[config.mk]
export PLATFORM = ihp-sg13g2
export DESIGN_NAME = wb_rr_arbiter
export DESIGN_NICKNAME = d
export VERILOG_FILES = /design/src/rtl/wb_rr_arbiter.sv
export SDC_FILE = /design/constraint.sdc
export NUM_CORES = 1
export LEC_CHECK = 0
export ABC_AREA = 1
export BUFFER_PORTS_ARGS = -buffer_cell sg13g2_buf_4
export CORE_AREA = 18 18 385 388
export CTS_CLUSTER_SIZE = 4
export DETAILED_ROUTE_END_ITERATION = 8
export DIE_AREA = 0 0 403 406
export SLEW_MARGIN = 20
export SYNTH_ARGS = -nofsm -noshare
export SYNTH_HDL_FRONTEND = slang
export SYNTH_SLANG_ARGS = --single-unit
[constraint.sdc]
create_clock -name clk -period 3.54 [get_ports clk]
set_input_delay 0 -clock clk [delete_from_list [all_inputs] [get_ports clk]]
set_output_delay 0 -clock clk [all_outputs]
set_load 0.03 [all_outputs]
[src/rtl/wb_rr_arbiter.sv]
// wb_rr_arbiter: N-master to 1-slave Wishbone classic arbiter.
// Round-robin grant, bus lock while cyc is held, per-strobe watchdog.
//
// Ports:
//   clk, rst            clock, synchronous active-high reset
//   m_*_i               packed per-master request buses (slice i = master i)
//   m_dat_o             slave read data broadcast to every master
//   m_ack/err/rty_o     per-master responses, only the owner sees them
//   s_*_o / s_*_i       slave request / response
//   grant_o, busy_o     registered one-hot owner, OR of grant_o
module wb_rr_arbiter #(
    parameter int NUM_MASTERS = 4,
    parameter int DATA_WIDTH  = 128,
    parameter int ADDR_WIDTH  = 32,
    parameter int SEL_WIDTH   = DATA_WIDTH / 8,
    parameter int TIMEOUT     = 255
) (
    input  logic                              clk,
    input  logic                              rst,
    input  logic [NUM_MASTERS*ADDR_WIDTH-1:0] m_adr_i,
    input  logic [NUM_MASTERS*DATA_WIDTH-1:0] m_dat_i,
    input  logic [NUM_MASTERS-1:0]            m_we_i,
    input  logic [NUM_MASTERS*SEL_WIDTH-1:0]  m_sel_i,
    input  logic [NUM_MASTERS-1:0]            m_stb_i,
    input  logic [NUM_MASTERS-1:0]            m_cyc_i,
    output logic [DATA_WIDTH-1:0]             m_dat_o,
    output logic [NUM_MASTERS-1:0]            m_ack_o,
    output logic [NUM_MASTERS-1:0]            m_err_o,
    output logic [NUM_MASTERS-1:0]            m_rty_o,
    output logic [ADDR_WIDTH-1:0]             s_adr_o,
    output logic [DATA_WIDTH-1:0]             s_dat_o,
    output logic                              s_we_o,
    output logic [SEL_WIDTH-1:0]              s_sel_o,
    output logic                              s_stb_o,
    output logic                              s_cyc_o,
    input  logic [DATA_WIDTH-1:0]             s_dat_i,
    input  logic                              s_ack_i,
    input  logic                              s_err_i,
    input  logic                              s_rty_i,
    output logic [NUM_MASTERS-1:0]            grant_o,
    output logic                              busy_o
);

    localparam int IW = (NUM_MASTERS > 1) ? $clog2(NUM_MASTERS) : 1;
    localparam int WW = (TIMEOUT > 0) ? $clog2(TIMEOUT + 1) : 1;
    localparam logic [IW-1:0] LAST_RST = IW'(NUM_MASTERS - 1);

    typedef enum logic {
        S_IDLE,
        S_OWNED
    } state_t;

    state_t                 r_state;
    state_t                 w_state_nxt;
    logic [NUM_MASTERS-1:0] r_grant;
    logic [NUM_MASTERS-1:0] w_grant_nxt;
    logic [IW-1:0]          r_last;
    logic [IW-1:0]          w_last_nxt;
    logic [IW-1:0]          w_owner;
    logic [IW-1:0]          w_idx;
    logic [NUM_MASTERS-1:0] w_pick;
    logic                   w_found;
    logic                   w_own_cyc;
    logic                   w_own_stb;
    logic                   w_resp;
    logic                   w_wd_clr;
    logic                   w_wd_hit;

    assign w_own_cyc = |(r_grant & m_cyc_i);
    assign w_own_stb = |(r_grant & m_stb_i);
    assign w_resp    = s_ack_i | s_err_i | s_rty_i;

    // Owner index, used to remember who released last.
    always_comb begin
        w_owner = '0;
        for (int i = 0; i < NUM_MASTERS; i++) begin
            if (r_grant[i]) begin
                w_owner = IW'(i);
            end
        end
    end

    // First requester searching upward from last+1, wrapping.
    always_comb begin
        w_pick  = '0;
        w_found = 1'b0;
        w_idx   = '0;
        for (int k = 1; k <= NUM_MASTERS; k++) begin
            w_idx = IW'((int'(r_last) + k) % NUM_MASTERS);
            if (!w_found && m_cyc_i[w_idx]) begin
                w_pick[w_idx] = 1'b1;
                w_found       = 1'b1;
            end
        end
    end

    // State register
    always_ff @(posedge clk) begin
        if (rst) begin
            r_state <= S_IDLE;
            r_grant <= '0;
            r_last  <= LAST_RST;
        end else begin
            r_state <= w_state_nxt;
            r_grant <= w_grant_nxt;
            r_last  <= w_last_nxt;
        end
    end

    // Next-state logic
    always_comb begin
        w_state_nxt = r_state;
        w_grant_nxt = r_grant;
        w_last_nxt  = r_last;
        unique case (r_state)
            S_IDLE: begin
                if (|m_cyc_i) begin
                    w_state_nxt = S_OWNED;
                    w_grant_nxt = w_pick;
                end
            end
            S_OWNED: begin
                // Release always passes through IDLE, so a
                // re-request from the old owner ranks last.
                if (!w_own_cyc) begin
                    w_state_nxt = S_IDLE;
                    w_grant_nxt = '0;
                    w_last_nxt  = w_owner;
                end
            end
        endcase
    end

    assign w_wd_clr = !w_own_stb || w_resp || w_wd_hit ||
                      (w_grant_nxt != r_grant);

    generate
        if (TIMEOUT > 0) begin : g_wd
            logic [WW-1:0] r_wd;

            always_ff @(posedge clk) begin
                if (rst || w_wd_clr) begin
                    r_wd <= '0;
                end else begin
                    r_wd <= r_wd + 1'b1;
                end
            end

            assign w_wd_hit = w_own_stb && (r_wd == WW'(TIMEOUT));
        end else begin : g_nowd
            assign w_wd_hit = 1'b0;
        end
    endgenerate

    // Output logic: grant is nonzero only in OWNED, so the
    // one-hot mux doubles as the idle zeroing.
    always_comb begin
        s_adr_o = '0;
        s_dat_o = '0;
        s_sel_o = '0;
        s_we_o  = 1'b0;
        s_stb_o = 1'b0;
        s_cyc_o = 1'b0;
        m_ack_o = '0;
        m_err_o = '0;
        m_rty_o = '0;
        for (int i = 0; i < NUM_MASTERS; i++) begin
            if (r_grant[i]) begin
                s_adr_o    = m_adr_i[i*ADDR_WIDTH +: ADDR_WIDTH];
                s_dat_o    = m_dat_i[i*DATA_WIDTH +: DATA_WIDTH];
                s_sel_o    = m_sel_i[i*SEL_WIDTH +: SEL_WIDTH];
                s_we_o     = m_we_i[i];
                s_cyc_o    = m_cyc_i[i];
                // Watchdog error overrides any late slave response.
                s_stb_o    = m_stb_i[i] & ~w_wd_hit;
                m_ack_o[i] = s_ack_i & ~w_wd_hit;
                m_rty_o[i] = s_rty_i & ~w_wd_hit;
                m_err_o[i] = s_err_i | w_wd_hit;
            end
        end
    end

    assign m_dat_o = s_dat_i;
    assign grant_o = r_grant;
    assign busy_o  = |r_grant;

endmodule
* Word-level counts from Yosys, hierarchy flattened *
Cells that the tools add are included.

word-level totals
  bits in registers = 15
  input bits = 849
  output and inout port bits = 324
  logic and storage cells = 125

cells by class
  $add $sub $neg = 5
  magnitude comparators = 8
  eq/ne operators = 2
  multiplexer cells = 68
  bitwise operators = 17
  reductions and logical operators = 21

operators with widths
  cell                                                                    number
  128-bit two-way mux                                                     4
  32-bit two-way mux                                                      4
  16-bit two-way mux                                                      4
  1-bit two-way mux                                                       38
  4-bit two-way mux                                                       6
  4-bit OR reduction                                                      4
  2-bit by 3-bit < comparator with 1-bit output (second input constant)   4
  4-bit bitwise OR                                                        3
  8-bit by 1-bit adder with 8-bit output (second input constant)          1
  4-bit bitwise AND                                                       2
  1-bit binary-select mux with 2-bit select                               4
  1-bit demux with 2-bit select                                           4
  8-bit == test (second input constant)                                   1
  2-bit by 1-bit >= comparator with 1-bit output (second input constant)  4
  1-bit logical AND                                                       8
  4-bit case mux with 2 select lines                                      1
  1-bit bitwise AND                                                       6
  2-bit by 1-bit adder with 2-bit output (second input constant)          2
  2-bit adder (second input constant)                                     2
  1-bit logical NOT                                                       4
  1-bit logical OR                                                        4
  2-bit two-way mux                                                       2
  4-bit inequality test                                                   1
  1-bit NOT                                                               3
  other kinds (3)                                                         5

* Longest topological paths before layout *
Gate-level depths: netlist (run 1).

  word-level depth = 18
  gate-level depth with buffers = 16
  gate-level depth less buffers = 15

* Worst setup path before layout (run 1) *
No wires, ideal clock.

  path type = reg2reg
  start = register r_grant[1], in the netlist grant_o[1]
  end = register g_wd.r_wd[0]
  library setup time = 130 ps
  arrival = 1213 ps
  required time = 3410 ps
  slack = 2196 ps
  stages on the path, launching flop included = 14
  period minus slack after synthesis = 1344 ps
  cells stage by stage = dfrbpq_1 -> buf_8 -> inv_2 -> o21ai_1 -> nor2b_1 -> inv_1 -> a21oi_1 -> nor2_1 -> nand2_1 -> nand2_2 -> nor2_2 -> nor2_2 -> nand2_2 -> nor3_2

on the way
  word-level cells in the longest chain between the ends = 7
  elaborated cells between the ends (all ways) = 14
  those cells by class = 1 x eq/ne; 3 x mux; 2 x bitwise; 8 x reduce/logical

ends and longest elaborated chain
  element                                                                 line      text
  start, declared                                                         55        logic [NUM_MASTERS-1:0] r_grant;
  start signal, assigned                                                  105       r_grant <= w_grant_nxt;
  4-bit bitwise AND, on equally long branches                             69, 70
  4-bit OR reduction, on equally long branches                            69, 70
  4-bit two-way mux or 1-bit logical NOT (tied branches)                  125, 134
  4-bit case mux with 2 select lines or 1-bit logical OR (tied branches)  115, 134
  4-bit inequality test or 1-bit logical OR (tied branches)               135, 134
  1-bit logical OR (*)                                                    134       assign w_wd_clr = !w_own_stb || w_resp || w_wd_hit ||
  1-bit logical OR (*)                                                    142       if (rst || w_wd_clr) begin
  end signal, assigned                                                    145       r_wd <= r_wd + 1'b1;
  end, declared                                                           139       logic [WW-1:0] r_wd;

Mark *: on every way between the ends. The rest lies on a longest branch, timed or not.
A chain may end at the register's enable or synchronous reset.

* Worst setup path in the final report (run 1) *
  start = register r_grant[1], in the netlist grant_o[1]
  end = output s_dat_o[77]

on the way
  word-level cells in the longest chain between the ends = 3

ends and longest elaborated chain
  element                           line  text
  128-bit two-way mux (3 in a row)  168   if (r_grant[i]) begin
  end, declared                     31    output logic [DATA_WIDTH-1:0] s_dat_o,

No other way between the ends.

==> flow_summary.ini, run 1 <==
[setup_path]
worstPathCellList = buf_1 -> buf_1 -> buf_1 -> buf_1 -> buf_1 -> buf_1 -> buf_1 -> buf_1 -> a221oi_1 -> a21oi_1 -> buf_4
timing.critical_path.required_ps = 3540
crit_fanout = 8
critPathTopFamily = buffers and inverters
critPathMostFrequentCell = buf_1
cp-end-kind = primary output
start_kind = flop
critical_path_class = flop to primary output
r2r-start = r_last[0]$_SDFFE_PP1P_
worst_path_max_delay_cell = dfrbpq_1
critPathArrivalTime_ps = 2330
r2r_cells = 12
cp_slowest_stage_delay_ps = 260
rr_endpoint = g_wd.r_wd[2]$_SDFF_PP0_
reg2reg_setup_slack_ps = 1630
path_buf_inv = 9

[detailed_routing]
metal3_length_um = 63050
via_count = 12840
metal4_length_um = 5616
wl_per_cell_um = 66.11
firstDrtPassIters = 5
drc_errors = 0
drtAntennaViolNets = 0
drt_iter0_drc = 1249
vias_per_cell = 6.335
metal2_length_um = 63940
wl_um = 134000

[floorplanning]
die_width_um = 403
rows = 97
n_tap_cell = 0
die_area_um2 = 163600
die_h_um = 406
core_area_um2 = 134500
pin_count = 1173
initial_core_util_pct = 8.423

[sta]
drv_fanout = 0
max_freq_mhz = 429.4
setup_ws_ps = 1211
hold_viol_final = 0
drv_slew = 0
layout_min_cycle_time_ps = 2329
finalCritPeriodShare_pct = 65.79
fin_worst_skew_ps = 0.8837
worst_slew_pin_slew_ps = 570.0
slew-limit-headroom_pct = 77.27
setup-tns-final_ps = 0
rsz0062_at_grt = false
setup_violations = 0

[synthesis]
syn_avg_cell_area_um2 = 9.780
yosys-top-cells-count = buf_1, nand2_1, a21oi_1
seq_area_frac_synth_pct = 6.489
synthMostInstantiatedCell = buf_1
syn_area_um2 = 11330
synth.top_cell.area_share_pct = 22.17
ys_types = 28
yosysWarnings = 1
ys_ff_latch = 15
ys_top_cells_by_area = a221oi_1, buf_1, a21oi_1
netlist_instances = 1158
synthFlopType = dfrbpq_1
synth_top_cell_by_area = a221oi_1

[global_routing]
grt_pass1_vias = 13480
overflow = 0
grt_util_all_layers_pct = 10.10
grt_pass1_wl_um = 165400
antenna_found_initial = 0
grt_max_degree = 9

[clocking]
cts_inserted_buffers = 5
cts_buffer_depth = 2
post-cts-setup-buffers = 0
cts_root_buffer = buf_16
h-tree-depth = 2
cts_tree = built
insertion_delay_ps = 130
ctsResizeCount = 0
clkSinkCount = 15
clk_pin_slew_worst_paths_ps = 20
cts_hold_buffers = 0

[final_layout]
layout-drive-gt1-share_pct = 47.36
fin_nets = 2877
fill_cells = 9964
diodes = 0
synthToLayoutAreaGrowth_pct = 115.6

[power]
ir_drop_uv = 7102
p_leak_nw = 7062
cellPowerDensity_nw_per_um2 = 190.8
totalPowerFinal_mw = 4.658

[placed_design]
portBuffers = 916
dpl.hpwl_um = 126600
place_congestion = 0.6489
place_ws_ps = 1256

[min_path]
min_path_type = primary input to primary output
min_delay_path_depth = 0
hold_path_end = m_dat_o[122]
worstHoldStart = s_dat_i[122]

[run_status]
outcome = finished, final reports clean

[flow_run]
maxCapViolCount = 0
worst max path at each step:
stage	from	to	slack (ps)	cells past startpoint
final	grant_o[1]$_SDFF_PP0_	s_dat_o[77]	1210	11
after global routing	grant_o[0]$_SDFF_PP0_	s_dat_o[105]	930	8
after CTS	grant_o[0]$_SDFF_PP0_	s_dat_o[107]	1100	8
after detailed placement	grant_o[0]$_SDFF_PP0_	s_dat_o[107]	1260	8
after global placement	grant_o[0]$_SDFF_PP0_	s_dat_o[107]	1300	8
after floorplan	grant_o[1]$_SDFF_PP0_	g_wd.r_wd[0]$_SDFF_PP0_	2200	13
sequential cells by signal, summed over array words and instances, names as in the netlist:
register and cells:
r_state 1, r_last 2, grant_o 4, g_wd.r_wd 8
kinds of logic (layout without fill, tap and decap cells):
kind of cell | count (synthesis) | after routing | share of synthesized area (%)
xor+xnor | 6 | 6 | 0.7690
simple gates | 300 | 300 | 21.13
flops | 15 | 15 | 6.489
compound gates | 555 | 555 | 52.93
other cells | 1 | 15 | 0.06408
buf+inv | 281 | 1136 | 18.62
placed cells by master (no fill, tap or decap):
master	synthesis	routed
nor2_1	30	30
nor2b_1	2	2
nand2_2	13	13
o21ai_1	183	183
nor3_2	8	8
buf_8	2	2
inv_1	22	23
inv_2	3	3
inv_4	1	1
nand3_1	19	19
a22oi_1	10	10
buf_1	247	181
nor4_2	1	1
buf_16	1	5
a21oi_1	189	189
nand2_1	211	211
buf_2	1	4
xnor2_1	6	6
tiehi	1	15
buf_4	3	916
a221oi_1	173	173
nor2_2	6	6
inv_8	1	1
nor3_1	6	6
dfrbpq_1	15	15
nand2b_1	2	2
and2_1	1	1
nand3b_1	1	1
layout make-up:
type | count | area [um^2] | area share (%)
Multi-Input combinational cell | 861 | 8475 | 34.71
Tie cell | 15 | 108.9 | 0.4459
Timing Repair Buffer | 1103 | 14690 | 60.18
Sequential cell | 15 | 734.8 | 3.010
Clock buffer | 5 | 226.8 | 0.9290
Inverter | 27 | 170.6 | 0.6986
Clock inverter | 1 | 5.443 | 0.02229
routing by layer:
metal / track usage, % / share of wire [%]
Metal5: 0.4030 / 1.0
Metal4: 0.8842 / 4.2
Metal3: 17.04 / 47
Metal2: 22.53 / 48
report_power, final:
part / internal, mW / switching [mW] / total [mW]
Sequential: 0.245 / 0.0166 / 0.262
Combinational: 1.51 / 2.60 / 4.12
Clock: 0.206 / 0.0662 / 0.279
Total: 1.96 / 2.69 / 4.66
per-stage QoR:
| stage | util (%) | area (um^2) | hold slack, ps | cells |
|---|---|---|---|---|
| floorplan | - | 11430 | 114.5 | 1172 |
| global placement | 17.98 | 24180 | 0.1197 | 2021 |
| detailed placement | 17.98 | 24180 | 0.1197 | 2021 |
| CTS | 18.16 | 24410 | 0.1197 | 2027 |
| global route | 18.16 | 24410 | 0.1984 | 2027 |
| finish | 18.16 | 24410 | 0.02211 | 2027 |
Note: power is estimated with default switching activity, not from simulation.
==> inputs of run 2 (changes only) <==
--- a/config.mk
+++ b/config.mk
@@ -5,12 +5,12 @@
 export SDC_FILE = /design/constraint.sdc
 export NUM_CORES = 1
 export LEC_CHECK = 0
-export ABC_AREA = 1
+export ABC_AREA = 0
 export BUFFER_PORTS_ARGS = -buffer_cell sg13g2_buf_4
-export CORE_AREA = 18 18 385 388
+export CORE_AREA = 18 18 387 390
 export CTS_CLUSTER_SIZE = 4
 export DETAILED_ROUTE_END_ITERATION = 8
-export DIE_AREA = 0 0 403 406
+export DIE_AREA = 0 0 405 408
 export SLEW_MARGIN = 20
 export SYNTH_ARGS = -nofsm -noshare
 export SYNTH_HDL_FRONTEND = slang
==> constraint.sdc (replaced) <==
create_clock -name clk -period 2.2 [get_ports clk]
set_input_delay 0 -clock clk [delete_from_list [all_inputs] [get_ports clk]]
set_output_delay 0 -clock clk [all_outputs]
set_load 0.03 [all_outputs]
==> run 2 against run 1 <==
Non-clock buffer count shrank 17. Via count shrank 6.8%. First-iteration DRC count shrank 31%. Clock power grew 59%. Setup slack lost 950 ps. Combinational power shrank 19%. Total power shrank 11%. Die area grew 0.99%. Critical path depth shrank 2. Clock-buffer cell count is the same. Routed wire length shrank 8.9%. Highest routed layer unchanged.
==> flow_summary.ini, run 2 <==
[sta]
max_freq_mhz = 516.6
fin_worst_skew_ps = 1.324
finalCritPeriodShare_pct = 88.00
drv_fanout = 0
slew-limit-headroom_pct = 83.44
hold-worst-slack_ps = 0.02346
hold_viol_final = 0
setup-tns-final_ps = 0
layout_min_cycle_time_ps = 1936
setup_ws_ps = 264.1
drv_slew = 0
setup_violations = 0
worst_slew_pin_slew_ps = 415.2
rsz0062_at_grt = false

[detailed_routing]
wl_um = 122100
metal3_length_um = 58550
metal4_length_um = 4695
wl_per_cell_um = 62.03
metal2_length_um = 56810
firstDrtPassIters = 5
drc_errors = 0
vias_per_cell = 6.084
drt_iter0_drc = 867
drtAntennaViolNets = 0
via_count = 11970

[global_routing]
grt_max_degree = 9
grt_pass1_vias = 12750
overflow = 0
antenna_found_initial = 6
grt_pass1_wl_um = 151600
grt_util_all_layers_pct = 9.181

[clocking]
clkSinkCount = 15
cts_inserted_buffers = 5
cts_tree = built
h-tree-depth = 2
cts_hold_buffers = 0
clk_pin_slew_worst_paths_ps = 20
post-cts-setup-buffers = 0
ctsResizeCount = 0
cts_root_buffer = buf_16
insertion_delay_ps = 130
cts_buffer_depth = 2

[setup_path]
critical_path_class = flop to primary output
cp-end-kind = primary output
worstPathCellList = inv_1 -> nor2_1 -> buf_8 -> buf_8 -> buf_1 -> buf_1 -> a22oi_1 -> a21oi_1 -> buf_4
r2r_cells = 6
worst_path_max_delay_cell = a22oi_1
start_kind = flop
timing.critical_path.required_ps = 2200
crit_fanout = 8
cp_slowest_stage_delay_ps = 300
critPathArrivalTime_ps = 1940

[min_path]
min_delay_path_depth = 0
min_path_type = primary input to primary output

[floorplanning]
die_h_um = 408
die_width_um = 405
core_area_um2 = 136600
die_area_um2 = 165200
n_tap_cell = 0
pin_count = 1173
initial_core_util_pct = 7.867
rows = 98

[synthesis]
ys_ff_latch = 15
netlist_instances = 1107
synth_top_cell_by_area = a22oi_1
ys_top_cells_by_area = a22oi_1, o21ai_1, a21oi_1
synth.top_cell.area_share_pct = 18.39
yosys-top-cells-count = buf_1, o21ai_1, a21oi_1
seq_area_frac_synth_pct = 6.844
syn_area_um2 = 10740
yosysWarnings = 1
synthFlopType = dfrbpq_1
synthMostInstantiatedCell = buf_1
syn_avg_cell_area_um2 = 9.705
ys_types = 30

[final_layout]
largest_reg_flops = 8
multi_input_area_um2 = 7953
synthToLayoutAreaGrowth_pct = 120.9
fin_nets = 2818
most-common-layout-cells = buf_4, o21ai_1, a21oi_1, a22oi_1, nand2b_1
mostFrequentLayoutCell = buf_4
diodes = 0
regMostFlops = g_wd.r_wd
final_cells = 1968
register_area_um2 = 734.8
fill_cells = 10140
layout-drive-gt1-share_pct = 48.27

[power]
p_leak_nw = 7240
ir_drop_uv = 3686
totalPowerFinal_mw = 4.163
cellPowerDensity_nw_per_um2 = 175.4

[run_status]
outcome = finished, final reports clean

[placed_design]
place_inst = 1962
place_congestion = 0.6617
dpl.hpwl_um = 115100
portBuffers = 916
place_ws_ps = 400.9

[flow_run]
maxCapViolCount = 0
-- run 2: cell types whose count changed after synthesis, sizes merged, moves of 3 or more --
cell	change
nor2	-15
and2	+12
nand3	-14
a22oi	+172
nand4	+3
inv	-18
buf	-9
a221oi	-172
nand2	-204
nor4	+3
nor3	-5
nand2b	+178
o21ai	+8
-- run 2: stage by stage --
stage	utilization (%)	area, um^2
2_1_floorplan	-	10840
5_1_grt	17.38	23730
3_3_place_gp	17.21	23500
3_5_place_dp	17.21	23500
6_report	17.38	23730
4_1_cts	17.38	23730
-- run 2: logic make-up after synthesis --
group / share of synthesized area, %
other cells: 0.06760
compound gates: 51.01
xor+xnor: 0.9464
flops: 6.844
buf+inv: 19.08
simple gates: 22.05
-- run 2: final timing paths --
kind / start / endpoint / slack [ps]
worst max-delay path: grant_o[0]$_SDFF_PP0_ / s_dat_o[117] / 260
worst min-delay path: s_dat_i[38] / m_dat_o[38] / 0.02
worst max register to register: grant_o[1]$_SDFF_PP0_ / g_wd.r_wd[2]$_SDFF_PP0_ / 630
worst min register to register: g_wd.r_wd[0]$_SDFF_PP0_ / g_wd.r_wd[0]$_SDFF_PP0_ / 320
-- run 2: worst max-delay path: cells and delay by family (launching register included) --
kind                   cells  cell delay (ps)
buffers and inverters      6              970
AO/OA/AOI/OAI              2              440
flip-flops                 1              250
AND/OR/NAND/NOR            1              120
-- run 2: where the power goes --
| group | total (mW) | switching [mW] | internal [mW] |
|---|---|---|---|
| clock | 0.443 | 0.105 | 0.331 |
| combinational | 3.33 | 1.83 | 1.50 |
| sequential | 0.392 | 0.0105 | 0.382 |
| total | 4.16 | 1.94 | 2.21 |
-- run 2: final cells by class --
class / instances / share of cell area [%]
Timing Repair Buffer: 1086 / 61.75
Inverter: 9 / 0.2064
Clock buffer: 5 / 0.9557
Sequential cell: 15 / 3.096
Clock inverter: 1 / 0.02294
Multi-Input combinational cell: 837 / 33.51
Tie cell: 15 / 0.4587
-- run 2: layer usage --
layer / GRT usage, % / vias to the layer above / part of all wire (%)
Metal5: 0.5372 / - / 1.6
Metal4: 0.6407 / 44 / 3.8
Metal3: 15.97 / 507 / 48
Metal2: 19.92 / 5830 / 47
Metal1: - / 5593 / -
==> inputs of run 3 (changes only) <==
--- a/config.mk
+++ b/config.mk
@@ -8,6 +8,7 @@
 export ABC_AREA = 0
 export BUFFER_PORTS_ARGS = -buffer_cell sg13g2_buf_4
 export CORE_AREA = 18 18 387 390
+export CTS_BUF_LIST = sg13g2_buf_4
 export CTS_CLUSTER_SIZE = 4
 export DETAILED_ROUTE_END_ITERATION = 8
 export DIE_AREA = 0 0 405 408
==> run 3 against run 2 <==
Clock skew rose by 0.83 ps. Via count barely moved. Hold slack did not move. Combinational power barely moved. Core utilization fell by 0.10 points. Sequential share of layout area barely moved. Critical endpoint unchanged. Highest routed layer unchanged.
==> flow_summary.ini, run 3 (synthesized netlist as in run 2, its figures left out) <==
[run_status]
outcome = finished, final reports clean

[setup_path]
r2r_cells = 6
r2r-start = grant_o[1]$_SDFF_PP0_
start_kind = flop
critPathArrivalTime_ps = 1990
critPathTopFamily = buffers and inverters
worstPathCellList = inv_1 -> nor2_1 -> buf_8 -> buf_8 -> buf_1 -> buf_1 -> a22oi_1 -> a21oi_1 -> buf_4
rr_endpoint = g_wd.r_wd[2]$_SDFF_PP0_
cp_slowest_stage_delay_ps = 310
crit_start = grant_o[0]$_SDFF_PP0_
reg2reg_setup_slack_ps = 620
worst_path_max_delay_cell = a22oi_1
path_buf_inv = 6
crit_fanout = 8
timing.critical_path.required_ps = 2200
cp-end-kind = primary output
critical_path_class = flop to primary output
cp.depth = 9

[sta]
worst_slew_pin_slew_ps = 393.9
hold_viol_final = 0
slew-limit-headroom_pct = 84.29
drv_slew = 0
finalCritPeriodShare_pct = 90.64
fin_worst_skew_ps = 2.152
setup-tns-final_ps = 0
setup_violations = 0
drv_fanout = 0
rsz0062_at_grt = false
max_freq_mhz = 501.5
layout_min_cycle_time_ps = 1994

[detailed_routing]
metal4_length_um = 4554
via_count = 11990
wl_um = 122100
vias_per_cell = 6.087
drtAntennaViolNets = 0
metal2_length_um = 56870
drc_errors = 0
drt_iter0_drc = 822
metal3_length_um = 58630
wl_per_cell_um = 61.99
firstDrtPassIters = 5

[power]
clkPwrFrac_pct = 4.1
p_seq_share_pct = 10.1
swShare_pct = 49.15
ir_drop_uv = 3680
switching_power_mw = 1.907
pwr-share-comb_pct = 85.9
cellPowerDensity_nw_per_um2 = 164.5
p_leak_nw = 7245
intPower_mw = 1.967

[flow_run]
maxCapViolCount = 0

[final_layout]
multi_input_area_um2 = 7953
layout-drive-gt1-share_pct = 48.25
finalInstanceArea_um2 = 23590
fin_nets = 2819
regMostFlops = g_wd.r_wd
mostFrequentLayoutCell = buf_4
fill_cells = 10150
diodes = 0
most-common-layout-cells = buf_4, o21ai_1, a21oi_1, a22oi_1, nand2b_1
largest_reg_flops = 8
fin_util_pct = 17.28
synthToLayoutAreaGrowth_pct = 119.6
register_area_um2 = 734.8

[min_path]
worstHoldStart = s_dat_i[38]
min_path_type = primary input to primary output
min_delay_path_depth = 0
hold_path_end = m_dat_o[38]

[floorplanning]
n_tap_cell = 0
rows = 98
die_width_um = 405
core_area_um2 = 136600
die_area_um2 = 165200
initial_core_util_pct = 7.867
pin_count = 1173
die_h_um = 408

[clocking]
cts_inserted_buffers = 5
cts_tree = built
cts_buffer_depth = 2
ctsResizeCount = 0
h-tree-depth = 2
clkSinkCount = 15
clk_pin_slew_worst_paths_ps = 40
insertion_delay_ps = 180
cts_root_buffer = buf_4

[global_routing]
overflow = 0
grt_max_degree = 9
antenna_found_initial = 6
grt_pass1_vias = 12760
grt_util_all_layers_pct = 9.172
grt_pass1_wl_um = 151600

[placed_design]
dpl.hpwl_um = 115100
dpl_cell_area_um2 = 23500
place_congestion = 0.6617
portBuffers = 916
-- run 3: cell count changes in the layout (fill, tap and decap cells not counted) --
cell	before	now
buf_4	920	925
buf_16	5	0
dlygate4sd3_1	0	1
-- run 3: per-stage QoR --
step                hold WS (ps)  cells  total power [mW]  setup slack, ps
finish                   0.02346   1969             3.881            206.0
global route              0.1930   1969             4.125            80.09
CTS                       0.1197   1969             3.947            183.5
detailed placement        0.1197   1962             3.781            400.9
global placement          0.1197   1962             3.777            459.7
floorplan                  114.5   1121             1.807            971.0
-- run 3: power groups by stage --
stage | combinational [mW] | clock [mW] | sequential [mW]
after CTS | 3.40 | 0.156 | 0.391
final | 3.33 | 0.158 | 0.390
after global placement | 3.38 | 0 | 0.394
after detailed placement | 3.39 | 0 | 0.395
after global routing | 3.56 | 0.168 | 0.392
after floorplan | 1.42 | 0 | 0.392
-- run 3: what timing repair did --
action                    CTS  global route
hold buffers                1             0
hold endpoints to repair    5             0
setup buffers               0             0
-- run 3: worst register-to-register path: stages (launching register included) --
cell,delay (ps)
dfrbpq_1,310
buf_1,160
nand2_1,80
and4_1,190
o21ai_1,130
nand4_1,370
nor4_1,200
-- run 3: layout make-up --
cell class,count,area share (%)
clock buffers,5,0.3076
repair buffers,1087,62.18
flip-flops and latches,15,3.114
inverters,9,0.2076
tie cells,15,0.4614
clock inverters,1,0.02307
multi-input cells,837,33.70
-- run 3: layer usage --
metal | track usage [%] | share of wire [%]
Metal4 | 0.6407 | 3.7
Metal5 | 0.5372 | 1.6
Metal2 | 19.90 | 47
Metal3 | 15.96 | 48
-- run 3: worst max path at each step --
| stage | endpoint | slack (ps) |
|---|---|---|
| finish | s_dat_o[117] | 210 |
| global route | s_dat_o[126] | 80 |
| CTS | s_dat_o[112] | 180 |
| detailed placement | s_dat_o[112] | 400 |
| global placement | s_dat_o[112] | 460 |
| floorplan | g_wd.r_wd[2]$_SDFF_PP0_ | 970 |
